**config.mk**
```make
export PLATFORM = ihp-sg13g2
export DESIGN_NAME = div_seq_radix2
export DESIGN_NICKNAME = d
export VERILOG_FILES = /design/src/rtl/div_seq_radix2.sv
export SDC_FILE = /design/constraint.sdc
export NUM_CORES = 1
export LEC_CHECK = 0
export ABC_AREA = 0
export BUFFER_PORTS_ARGS = -buffer_cell sg13g2_buf_2
export CORE_UTILIZATION = 58
export CTS_BUF_LIST = sg13g2_buf_8
export CTS_CLUSTER_DIAMETER = 30
export DETAILED_ROUTE_END_ITERATION = 10
export GPL_TIMING_DRIVEN = 1
export PLACE_DENSITY = 0.88
export SETUP_SLACK_MARGIN = 0.2
export SYNTH_ARGS = -nofsm -noshare
export SYNTH_HDL_FRONTEND = slang
export SYNTH_SLANG_ARGS = --single-unit
```
**constraint.sdc**
```tcl
create_clock -name clk -period 3.1 [get_ports clk]
set_input_delay 0.155 -clock clk [delete_from_list [all_inputs] [get_ports clk]]
set_output_delay 0.155 -clock clk [all_outputs]
set_load 0.02 [all_outputs]
```
**src/rtl/div_seq_radix2.sv**
```systemverilog
// div_seq_radix2: multi-cycle unsigned restoring divider, one quotient bit per clock, valid/ready on both sides
module div_seq_radix2 #(
    parameter int DIVIDEND_W = 16,
    parameter int DIVISOR_W  = 8
) (
    input  logic                  clk,
    input  logic                  rst_n,
    input  logic                  in_valid,
    output logic                  in_ready,
    input  logic [DIVIDEND_W-1:0] dividend,
    input  logic [DIVISOR_W-1:0]  divisor,
    output logic                  out_valid,
    input  logic                  out_ready,
    output logic [DIVIDEND_W-1:0] quotient,
    output logic [DIVISOR_W-1:0]  remainder,
    output logic                  div_by_zero,
    output logic                  busy
);
    localparam int CW = $clog2(DIVIDEND_W);
    typedef enum logic [1:0] {IDLE, CALC, DONE} state_t;
    state_t state, state_next;
    // acc starts as the dividend and fills with quotient bits from the LSB as it shifts
    logic [DIVIDEND_W-1:0] acc;
    logic [DIVISOR_W-1:0]  dvs;
    // stored partial remainder is always < divisor, so DIVISOR_W bits suffice; the shifted value needs one more
    logic [DIVISOR_W-1:0]  pr;
    logic [DIVISOR_W:0]    pr_shift;
    logic [DIVISOR_W-1:0]  pr_step;
    logic [CW-1:0]         cnt;
    logic                  accept, fits, last;
    assign in_ready  = state == IDLE;
    assign out_valid = state == DONE;
    assign busy      = state != IDLE;
    assign accept    = in_valid && in_ready;
    assign last      = cnt == '0;
    assign pr_shift  = {pr, acc[DIVIDEND_W-1]};
    assign fits      = pr_shift >= {1'b0, dvs};
    // the true difference is < divisor, so the low bits of the modular subtraction are exact
    assign pr_step   = pr_shift[DIVISOR_W-1:0] - (fits ? dvs : '0);
    // state register
    always_ff @(posedge clk or negedge rst_n) begin
        if (!rst_n) state <= IDLE;
        else state <= state_next;
    end
    // next-state: zero divisor skips the iteration and goes straight to DONE
    always_comb begin
        state_next = state;
        case (state)
            IDLE: if (accept) state_next = divisor == '0 ? DONE : CALC;
            CALC: if (last) state_next = DONE;
            DONE: if (out_ready) state_next = IDLE;
            default: state_next = IDLE;
        endcase
    end
    // iteration datapath: latch operands on accept, then one restoring step per CALC cycle
    always_ff @(posedge clk or negedge rst_n) begin
        if (!rst_n) begin
            acc <= '0;
            dvs <= '0;
            pr  <= '0;
            cnt <= '0;
        end else if (accept) begin
            acc <= dividend;
            dvs <= divisor;
            pr  <= '0;
            cnt <= CW'(DIVIDEND_W - 1);
        end else if (state == CALC) begin
            acc <= {acc[DIVIDEND_W-2:0], fits};
            pr  <= pr_step;
            cnt <= cnt - CW'(1);
        end
    end
    // result registers change only on the transition into DONE, so they hold while backpressured
    always_ff @(posedge clk or negedge rst_n) begin
        if (!rst_n) begin
            quotient    <= '0;
            remainder   <= '0;
            div_by_zero <= 1'b0;
        end else if (accept && divisor == '0) begin
            quotient    <= '1;
            remainder   <= dividend[DIVISOR_W-1:0];
            div_by_zero <= 1'b1;
        end else if (state == CALC && last) begin
            quotient    <= {acc[DIVIDEND_W-2:0], fits};
            remainder   <= pr_step;
            div_by_zero <= 1'b0;
        end
    end
endmodule

```
==> impl_metrics.ini, run 1 <==
[clock_network]
postCtsSetupBuffers = 0
cts-root-buf = buf_8
ctsResizeCount = 0
cts_tree = done
clock_sinks = 63
path_clk_slew_ps = 30
cts_max_level = 4
numCtsBuffers = 17
hold_buffers = 0
clk_latency_ps = 220
cts_buffer_depth = 2

[layout]
stdcell_count = 470
synthToLayoutAreaGrowth_pct = 15.8
drive_above_1_share_pct = 17.4
finish.net_count = 499
final_common_cell = dfrbpq_1
final_cell_mix = 63 x dfrbpq_1, 60 x o21ai_1, 55 x nand2_1, 55 x buf_2, 33 x buf_1
antenna_cells = 0
final_util_pct = 70.4

[power_and_ir_drop]
power_density_nw_per_um2 = 579
comb_power_share_pct = 38.2
pwr-share-seq_pct = 46.5
vdd_drop_max_uv = 6790
power_frac_clock_pct = 15.3
leakagePower_nw = 234
swShare_pct = 34.0
internal_power_mw = 2.69
p_switching_mw = 1.38

[sta]
rsz0062_at_grt = false
slew_headroom_pct = 85.6
hold_viol_final = 0
drv_fanout = 1
fin_crit_ps = 1920
maxSlewViolCount = 0
finalCritPeriodShare_pct = 61.9
finalSetupTns_ps = 0
max_freq_mhz = 521
setup_viol = 0
skew_ps = 7.19
tightest_slew_ps = 360

[floorplanning]
rows = 26
die-area_um2 = 18900
start_util_pct = 60.8
die_h_um = 137
die_width_um = 137
core_um2 = 10000
io_pins = 56
taps = 0

[min_path]
min_to = dvs[5]
min_path_type = input port to flip-flop
whs_path_depth = 3
worstHoldStart = divisor[5]

[worst_setup_path]
cp_cell_sequence = nand2b_1, and3_1, and4_1, nand3_1, and2_1, nor3_2, a21oi_1, a221oi_1, nand2_1
r2r-end = pr[7]
worst_path_max_delay_cell = nand3_1
arrival_ps = 2010
path_max_fanout = 8
start_kind = flip-flop
reg2reg_depth = 9
regToRegStartpoint = dvs[4]
required_ps = 3200
cp-end-kind = flip-flop
regToRegSetupSlack_ps = 1180
crit_type = flip-flop to flip-flop
critical-path-max-stage-delay_ps = 280

[routing]
drt-total-wl_um = 12400
wire_per_inst_um = 26.4
drt_iter0_markers = 269
dr.pass1.iters = 4
drc = 0
postRouteAntennaNets = 0
via_count = 3217
drt-vias-per-instance = 6.84

[grt]
grt_max_degree = 17
grt_pass1_vias = 3160
grt_first_pass_wirelength_um = 19800
grt-ovfl-total = 0
grt_use_total_pct = 9.12
antenna_found_initial = 0

[place]
gp_congestion = 0.508
dp.cells = 452
hpwl_um = 9420
io_buffers = 55

[run]
maxCapViolations = 0

[synthesis]
synth_area_leaders = dfrbpq_1 51%, o21ai_1 9.0%, nand2_1 6.6%
synth_top_area_cell = dfrbpq_1
synth_cells = 384
syn_avg_cell_area_um2 = 15.8
synth.distinct_cells = 35
synth_top_area_share_pct = 50.8
synth_area_um2 = 6080
ys_warn_count = 1
syn_nets = 412
ys_seq_area_share_pct = 50.8
ys_seq_elements = 63

[status]
failed_checks = max-fanout violations
status = finished with violations
area by class of cell:
class	count	area, µm²
sequential	63	3090
fill	459	2960
multi-input combinational	274	2650
timing repair buffer	88	738
clock buffer	17	401
inverter	27	154
clock inverter	1	5.44
worst max-delay path: cells and delay by family, from the launching register on:
kind / cells / cell delay (ps)
AND/OR/NAND/NOR: 7 / 1250
AO/OA/AOI/OAI: 2 / 320
flip-flops: 1 / 230
worst max-delay path by stage:
stage | startpoint | slack [ps] | endpoint
3_5_place_dp | dvs[4] | 1230 | pr[7]
6_report | dvs[4] | 1180 | pr[7]
3_3_place_gp | dvs[4] | 1370 | remainder[7]
5_1_grt | dvs[4] | 1070 | pr[7]
4_1_cts | dvs[4] | 1230 | pr[7]
2_1_floorplan | dvs[4] | 1590 | remainder[7]
metal layers:
layer | wire length, µm | vias up | track usage [%]
Metal4 | 870 | 4 | 0.294
Metal3 | 5150 | 167 | 13.3
Metal5 | 36 | - | 0
Metal2 | 6340 | 1471 | 24.3
Metal1 | - | 1575 | -
cells by family (layout without fill, tap and decap cells):
kind of cell	after synthesis	in the layout	share of synthesized area (%)
buffers and inverters	47	133	5.58
AND/OR/NAND/NOR	140	140	20.0
AO/OA/AOI/OAI	120	120	19.8
multiplexers	7	7	2.09
XOR/XNOR	7	7	1.67
flip-flops	63	63	50.8
state kept, by name (all words and copies together), names as in the netlist:
name and cells:
state 2, dvs 8, cnt 4, pr 8, acc 16, div_by_zero 1, quotient 16, remainder 8
cells in the mapped netlist (all sizes together):
library cell and instances:
buf 20, a21oi 16, nand2b 8, o21ai 60, a21o 7, and2 4
and4 1, nor3 6, dfrbpq 63, and3 1, a221oi 7, nor2b 12
nor2 18, nand2 56, nand4 3, mux2 7, or3 3, xor2 4
nor4 5, nand3b 2, a22oi 30, inv 27, xnor2 3, nand3 19
or2 2
power by group through the flow:
stage	Clock (mW)	Sequential, mW	Combinational (mW)
2_1_floorplan	0	1.92	1.07
3_3_place_gp	0	1.89	1.47
3_5_place_dp	0	1.90	1.52
4_1_cts	0.627	1.90	1.54
5_1_grt	0.662	1.93	1.71
6_report	0.623	1.90	1.56
metrics by stage:
stage / total power [mW] / hold slack, ps / setup slack, ps / cell area, µm²
floorplan: 2.99 / 251 / 1590 / 6080
global placement: 3.36 / 289 / 1370 / 6630
detailed placement: 3.42 / 294 / 1230 / 6630
CTS: 4.06 / 89.7 / 1230 / 7040
global route: 4.30 / 82.1 / 1070 / 7040
finish: 4.08 / 98.3 / 1180 / 7040
(Power assumes the default switching activity.)
==> inputs of run 2 (changes only) <==
Settings changed: CORE_UTILIZATION 58 to 53, PLACE_DENSITY 0.88 to 0.85.
Clock period 3.1 ns to 1.65 ns, I/O delays scaled along.
==> run 2 against run 1 <==
Against the previous run: the flow finishes with violations (max-fanout violations, negative setup slack); sequential power increased by 89%; critical path depth up 4; final cell count rose by 15%; clock power increased by 100%; largest cell class unchanged; largest power group is now combinational cells.
==> impl_metrics.ini, run 2 (synthesis results as in run 1) <==
[sta]
skew_ps = 3.92
max_freq_mhz = 560
setup_viol = 7
maxSlewViolCount = 0
rsz0062_at_grt = true
finalSetupTns_ps = -444
finalCritPeriodShare_pct = 108
fin_ws_ps = -135
hold_viol_final = 0
slew_headroom_pct = 85.3
fin_crit_ps = 1780
tightest_slew_ps = 367
drv_fanout = 1

[layout]
finish.net_count = 554
synthToLayoutAreaGrowth_pct = 26.6
antenna_cells = 0
final_cell_mix = 76 x buf_2, 65 x buf_1, 60 x o21ai_1, 51 x nand2_1, 51 x dfrbpq_1
final_area_um2 = 7700
final_util_pct = 70.8
final_common_cell = buf_2
drive_above_1_share_pct = 25.6
reg_top3 = acc: 16 flops, quotient: 16 flops

[floorplanning]
rows = 27
io_pins = 56
die-area_um2 = 20200
start_util_pct = 55.9
die_width_um = 142
taps = 0
die_h_um = 142
core_um2 = 10900

[grt]
use_metal2_pct = 26.0
antenna_found_initial = 0
grt_use_total_pct = 9.55
grt.busiest_layer = Metal2
grt_pass1_vias = 3275
grt_first_pass_wirelength_um = 21600
grt_max_degree = 17
grt_use_metal4_pct = 0.646
use_metal3_pct = 13.1
grt-ovfl-total = 0

[routing]
drc = 0
wire_per_inst_um = 27.3
via_count = 3626
dr.pass1.iters = 4
drt_iter0_markers = 406
postRouteAntennaNets = 0
drt-total-wl_um = 14700
drt-vias-per-instance = 6.73

[clock_network]
clk_latency_ps = 220
cts_max_level = 4
numCtsBuffers = 17
cts-root-buf = buf_8
path_clk_slew_ps = 30
cts_tree = done
hold_buffers = 0
cts_buffer_depth = 2
clock_sinks = 63

[worst_setup_path]
arrival_ps = 1870
start_kind = flip-flop
cp-end-kind = flip-flop
regToRegStartpoint = dvs[3]
required_ps = 1740
reg2reg_depth = 13
crit_type = flip-flop to flip-flop
path_max_fanout = 4
regToRegSetupSlack_ps = -130
r2r-end = pr[5]

[min_path]
whs_path_depth = 3
worstHoldStart = divisor[1]
min_to = dvs[1]
min_path_type = input port to flip-flop

[status]
failed_checks = max-fanout violations, negative setup slack
status = finished with violations

[run]
maxCapViolations = 0

[place]
hpwl_um = 9760
gp_congestion = 0.509
io_buffers = 55
place_area_um2 = 6760

[power_and_ir_drop]
vdd_drop_max_uv = 9340
power_density_nw_per_um2 = 1130
leakagePower_nw = 259
[run 2: changes by cell type in the layout (fill, tap and decap cells not counted), moves of 4 or more]
cell	delta
a21oi_2	+5
inv_1	+12
dfrbpq_1	-12
nand2_2	+4
buf_2	+21
nand2_1	-4
nor2_2	+4
dfrbpq_2	+12
buf_1	+32
a21oi_1	-5
nor2_1	-4
[run 2: critical path, stage by stage, from the launching register on]
cell	delay [ps]
dfrbpq_2	190
nor2b_2	100
nor3_2	120
nand3_1	190
buf_1	120
buf_1	80
a221oi_1	160
buf_2	130
buf_2	90
buf_2	80
a21oi_1	50
xor2_1	170
inv_2	70
o21ai_1	100
[run 2: metrics by stage]
step / total power [mW] / hold slack, ps / std cells / setup slack (ps)
2_1_floorplan: 5.66 / 178 / 384 / 178
3_3_place_gp: 6.39 / 251 / 467 / 48.5
3_5_place_dp: 6.52 / 258 / 467 / -15.5
4_1_cts: 8.08 / 20.9 / 524 / 76.0
5_1_grt: 9.13 / 21.9 / 539 / -217
6_report: 8.69 / 34.9 / 539 / -135
[run 2: worst max-delay path by stage]
stage	start	to	slack, ps	cells past startpoint
4_1_cts	dvs[5]	remainder[7]	80	9
5_1_grt	pr[2]	pr[5]	-220	13
6_report	dvs[3]	pr[5]	-130	13
2_1_floorplan	dvs[3]	remainder[7]	180	11
3_5_place_dp	pr[1]	remainder[7]	-20	9
3_3_place_gp	pr[4]	pr[6]	50	9
[run 2: cell type report]
class / instances / area, µm²
fill: 475 / 3180
multi-input combinational: 274 / 2740
clock inverter: 15 / 81.6
timing repair buffer: 143 / 1210
inverter: 27 / 158
sequential: 63 / 3110
clock buffer: 17 / 401
[run 2: power breakdown]
| group | internal (mW) | switching [mW] |
|---|---|---|
| logic | 1.65 | 2.19 |
| clock network | 0.776 | 0.488 |
| registers | 3.18 | 0.410 |
| total | 5.60 | 3.09 |
[run 2: layer usage]
metal   wire length [µm]  up-vias
Metal2              7380     1679
Metal3              5720      243
Metal1                 -     1695
Metal4              1590        9
Metal5                44        -
[run 2: timing repair]
action                                 4_1_cts  5_1_grt
gates resized for setup                     14       30
endpoints found under the hold margin        0        0
setup endpoints to repair                   14       30
setup buffers                               25       15
pin swaps                                   29       28
==> inputs of run 3 (changes only) <==
Settings changed: CORE_UTILIZATION 53 to 58, PLACE_DENSITY 0.85 to 0.88.
Clock period 1.65 ns to 2.2 ns, I/O delays scaled along.
==> run 3 against run 2 <==
Against the previous run: the flow finishes with violations (max-fanout violations); global-route usage shrank 0.14 points; routed wire length shrank 14%; sequential power shrank 25%; die area shrank 6.5%; clock power shrank 30%; design area shrank 8.4%; sequential cell count is the same; via count shrank 10%; fmax shrank 2.1%; worst hold slack gained 20 ps; final cell count shrank 12%; critical path type unchanged; largest cell class unchanged; highest routed layer unchanged.
==> impl_metrics.ini, run 3 (synthesis results as in run 1) <==
[status]
status = finished with violations
failed_checks = max-fanout violations

[worst_setup_path]
crit_path_end = remainder[7]
regToRegStartpoint = pr[1]
reg2reg_depth = 9
crit_type = flip-flop to flip-flop
path_max_fanout = 8
crit_buf_inv = 0
crit_start = pr[1]
worst_path_max_delay_cell = dfrbpq_1
regToRegSetupSlack_ps = 380
r2r-end = remainder[7]
arrival_ps = 1920
critPathMostFrequentCell = nand3_1
required_ps = 2300
cp_cell_sequence = nand3b_1, nand3_1, nand3_1, a21o_1, and2_1, nor3_2, a21oi_1, a221oi_1, nand2_1
critical-path-top-delay-family = simple AND/OR/NAND/NOR gates
cp.depth = 9
critical-path-max-stage-delay_ps = 270
start_kind = flip-flop
cp-end-kind = flip-flop

[floorplanning]
io_pins = 56
taps = 0
die_width_um = 137
rows = 26
start_util_pct = 60.8
die_h_um = 137
die-area_um2 = 18900
core_um2 = 10000

[routing]
drt_iter0_markers = 248
drc = 0
dr_wl_metal4_um = 924
route.metal3.wl_um = 5280
dr.pass1.iters = 5
wire_per_inst_um = 26.9
wl_metal2_um = 6470
via_count = 3246
drt-vias-per-instance = 6.88
drt-total-wl_um = 12700
postRouteAntennaNets = 0

[power_and_ir_drop]
leakagePower_nw = 232
pwr-share-seq_pct = 46.6
power_frac_clock_pct = 15.3
vdd_drop_max_uv = 5780
p_switching_mw = 1.95
comb_power_share_pct = 38.1
swShare_pct = 34.0
internal_power_mw = 3.79
power_density_nw_per_um2 = 815

[layout]
finish.net_count = 501
antenna_cells = 0
drive_above_1_share_pct = 17.4
final_cell_mix = 63 x dfrbpq_1, 60 x o21ai_1, 55 x nand2_1, 55 x buf_2, 35 x buf_1
reg_top3 = acc: 16 flops, quotient: 16 flops
final_common_cell = dfrbpq_1
synthToLayoutAreaGrowth_pct = 16.0
fill_cells = 461

[clock_network]
cts_buffer_depth = 2
path_clk_slew_ps = 30
cts_max_level = 4
postCtsSetupBuffers = 0
cts_tree = done
clk_latency_ps = 220
numCtsBuffers = 17
clock_sinks = 63
hold_buffers = 0
ctsResizeCount = 0
cts-root-buf = buf_8

[sta]
hold_viol_final = 0
drv_fanout = 1
finalSetupTns_ps = 0
tightest_slew_ps = 357
skew_ps = 4.38
finalCritPeriodShare_pct = 82.8
rsz0062_at_grt = false
slew_headroom_pct = 85.8
setup_viol = 0
fin_crit_ps = 1820
maxSlewViolCount = 0
hold_slack_ps = 55.4
fin_ws_ps = 378
max_freq_mhz = 549

[place]
io_buffers = 55
gp_congestion = 0.526
hpwl_um = 9640
place_ws_ps = 309

[grt]
grt_max_degree = 17
grt-ovfl-total = 0
antenna_found_initial = 0
grt_pass1_vias = 3115
grt_first_pass_wirelength_um = 20100
grt_use_total_pct = 9.40

[run]
maxCapViolations = 0

[min_path]
whs_path_depth = 3
min_path_type = input port to flip-flop
[run 3: changes by cell type in the layout (fill, tap and decap cells not counted), sizes merged]
cell,delta
buf,-53
inv,-14
[run 3: metal layers]
layer | global-route usage [%] | part of all wire (%) | up-vias
Metal5 | 0 | 0.17 | -
Metal4 | 0.171 | 7.3 | 4
Metal3 | 13.9 | 42 | 171
Metal2 | 25.0 | 51 | 1493
Metal1 | - | - | 1578
[run 3: worst min path at each step]
stage	start	endpoint	slack [ps]
2_1_floorplan	rst_n	acc[0]	210
3_3_place_gp	divisor[5]	dvs[5]	280
3_5_place_dp	divisor[5]	dvs[5]	280
4_1_cts	divisor[1]	dvs[1]	40
5_1_grt	divisor[5]	dvs[5]	40
6_report	divisor[1]	dvs[1]	60
[run 3: tightest hold or removal path: stages]
cell	delay [ps]
buf_2	60
nand2_1	30
o21ai_1	40
[run 3: through the flow]
stage | power (mW) | util (%) | instance area, µm² | cells
2_1_floorplan | 4.21 | - | 6080 | 384
3_3_place_gp | 4.73 | 66.2 | 6620 | 451
3_5_place_dp | 4.82 | 66.2 | 6620 | 451
4_1_cts | 5.73 | 70.3 | 7030 | 469
5_1_grt | 6.08 | 70.5 | 7050 | 472
6_report | 5.75 | 70.5 | 7050 | 472
[run 3: layout make-up]
cell class	count	area, µm²	share of cell area [%]
Clock buffer	17	401	5.69
Clock inverter	1	5.44	0.0772
Inverter	27	154	2.19
Multi-Input combinational cell	274	2650	37.6
Sequential cell	63	3090	43.8
Timing Repair Buffer	90	753	10.7
[run 3: power by group through the flow]
stage	logic, mW	registers, mW	clock network (mW)
3_3_place_gp	2.07	2.66	0
4_1_cts	2.16	2.67	0.895
5_1_grt	2.42	2.72	0.937
3_5_place_dp	2.14	2.68	0
2_1_floorplan	1.50	2.71	0
6_report	2.19	2.68	0.880
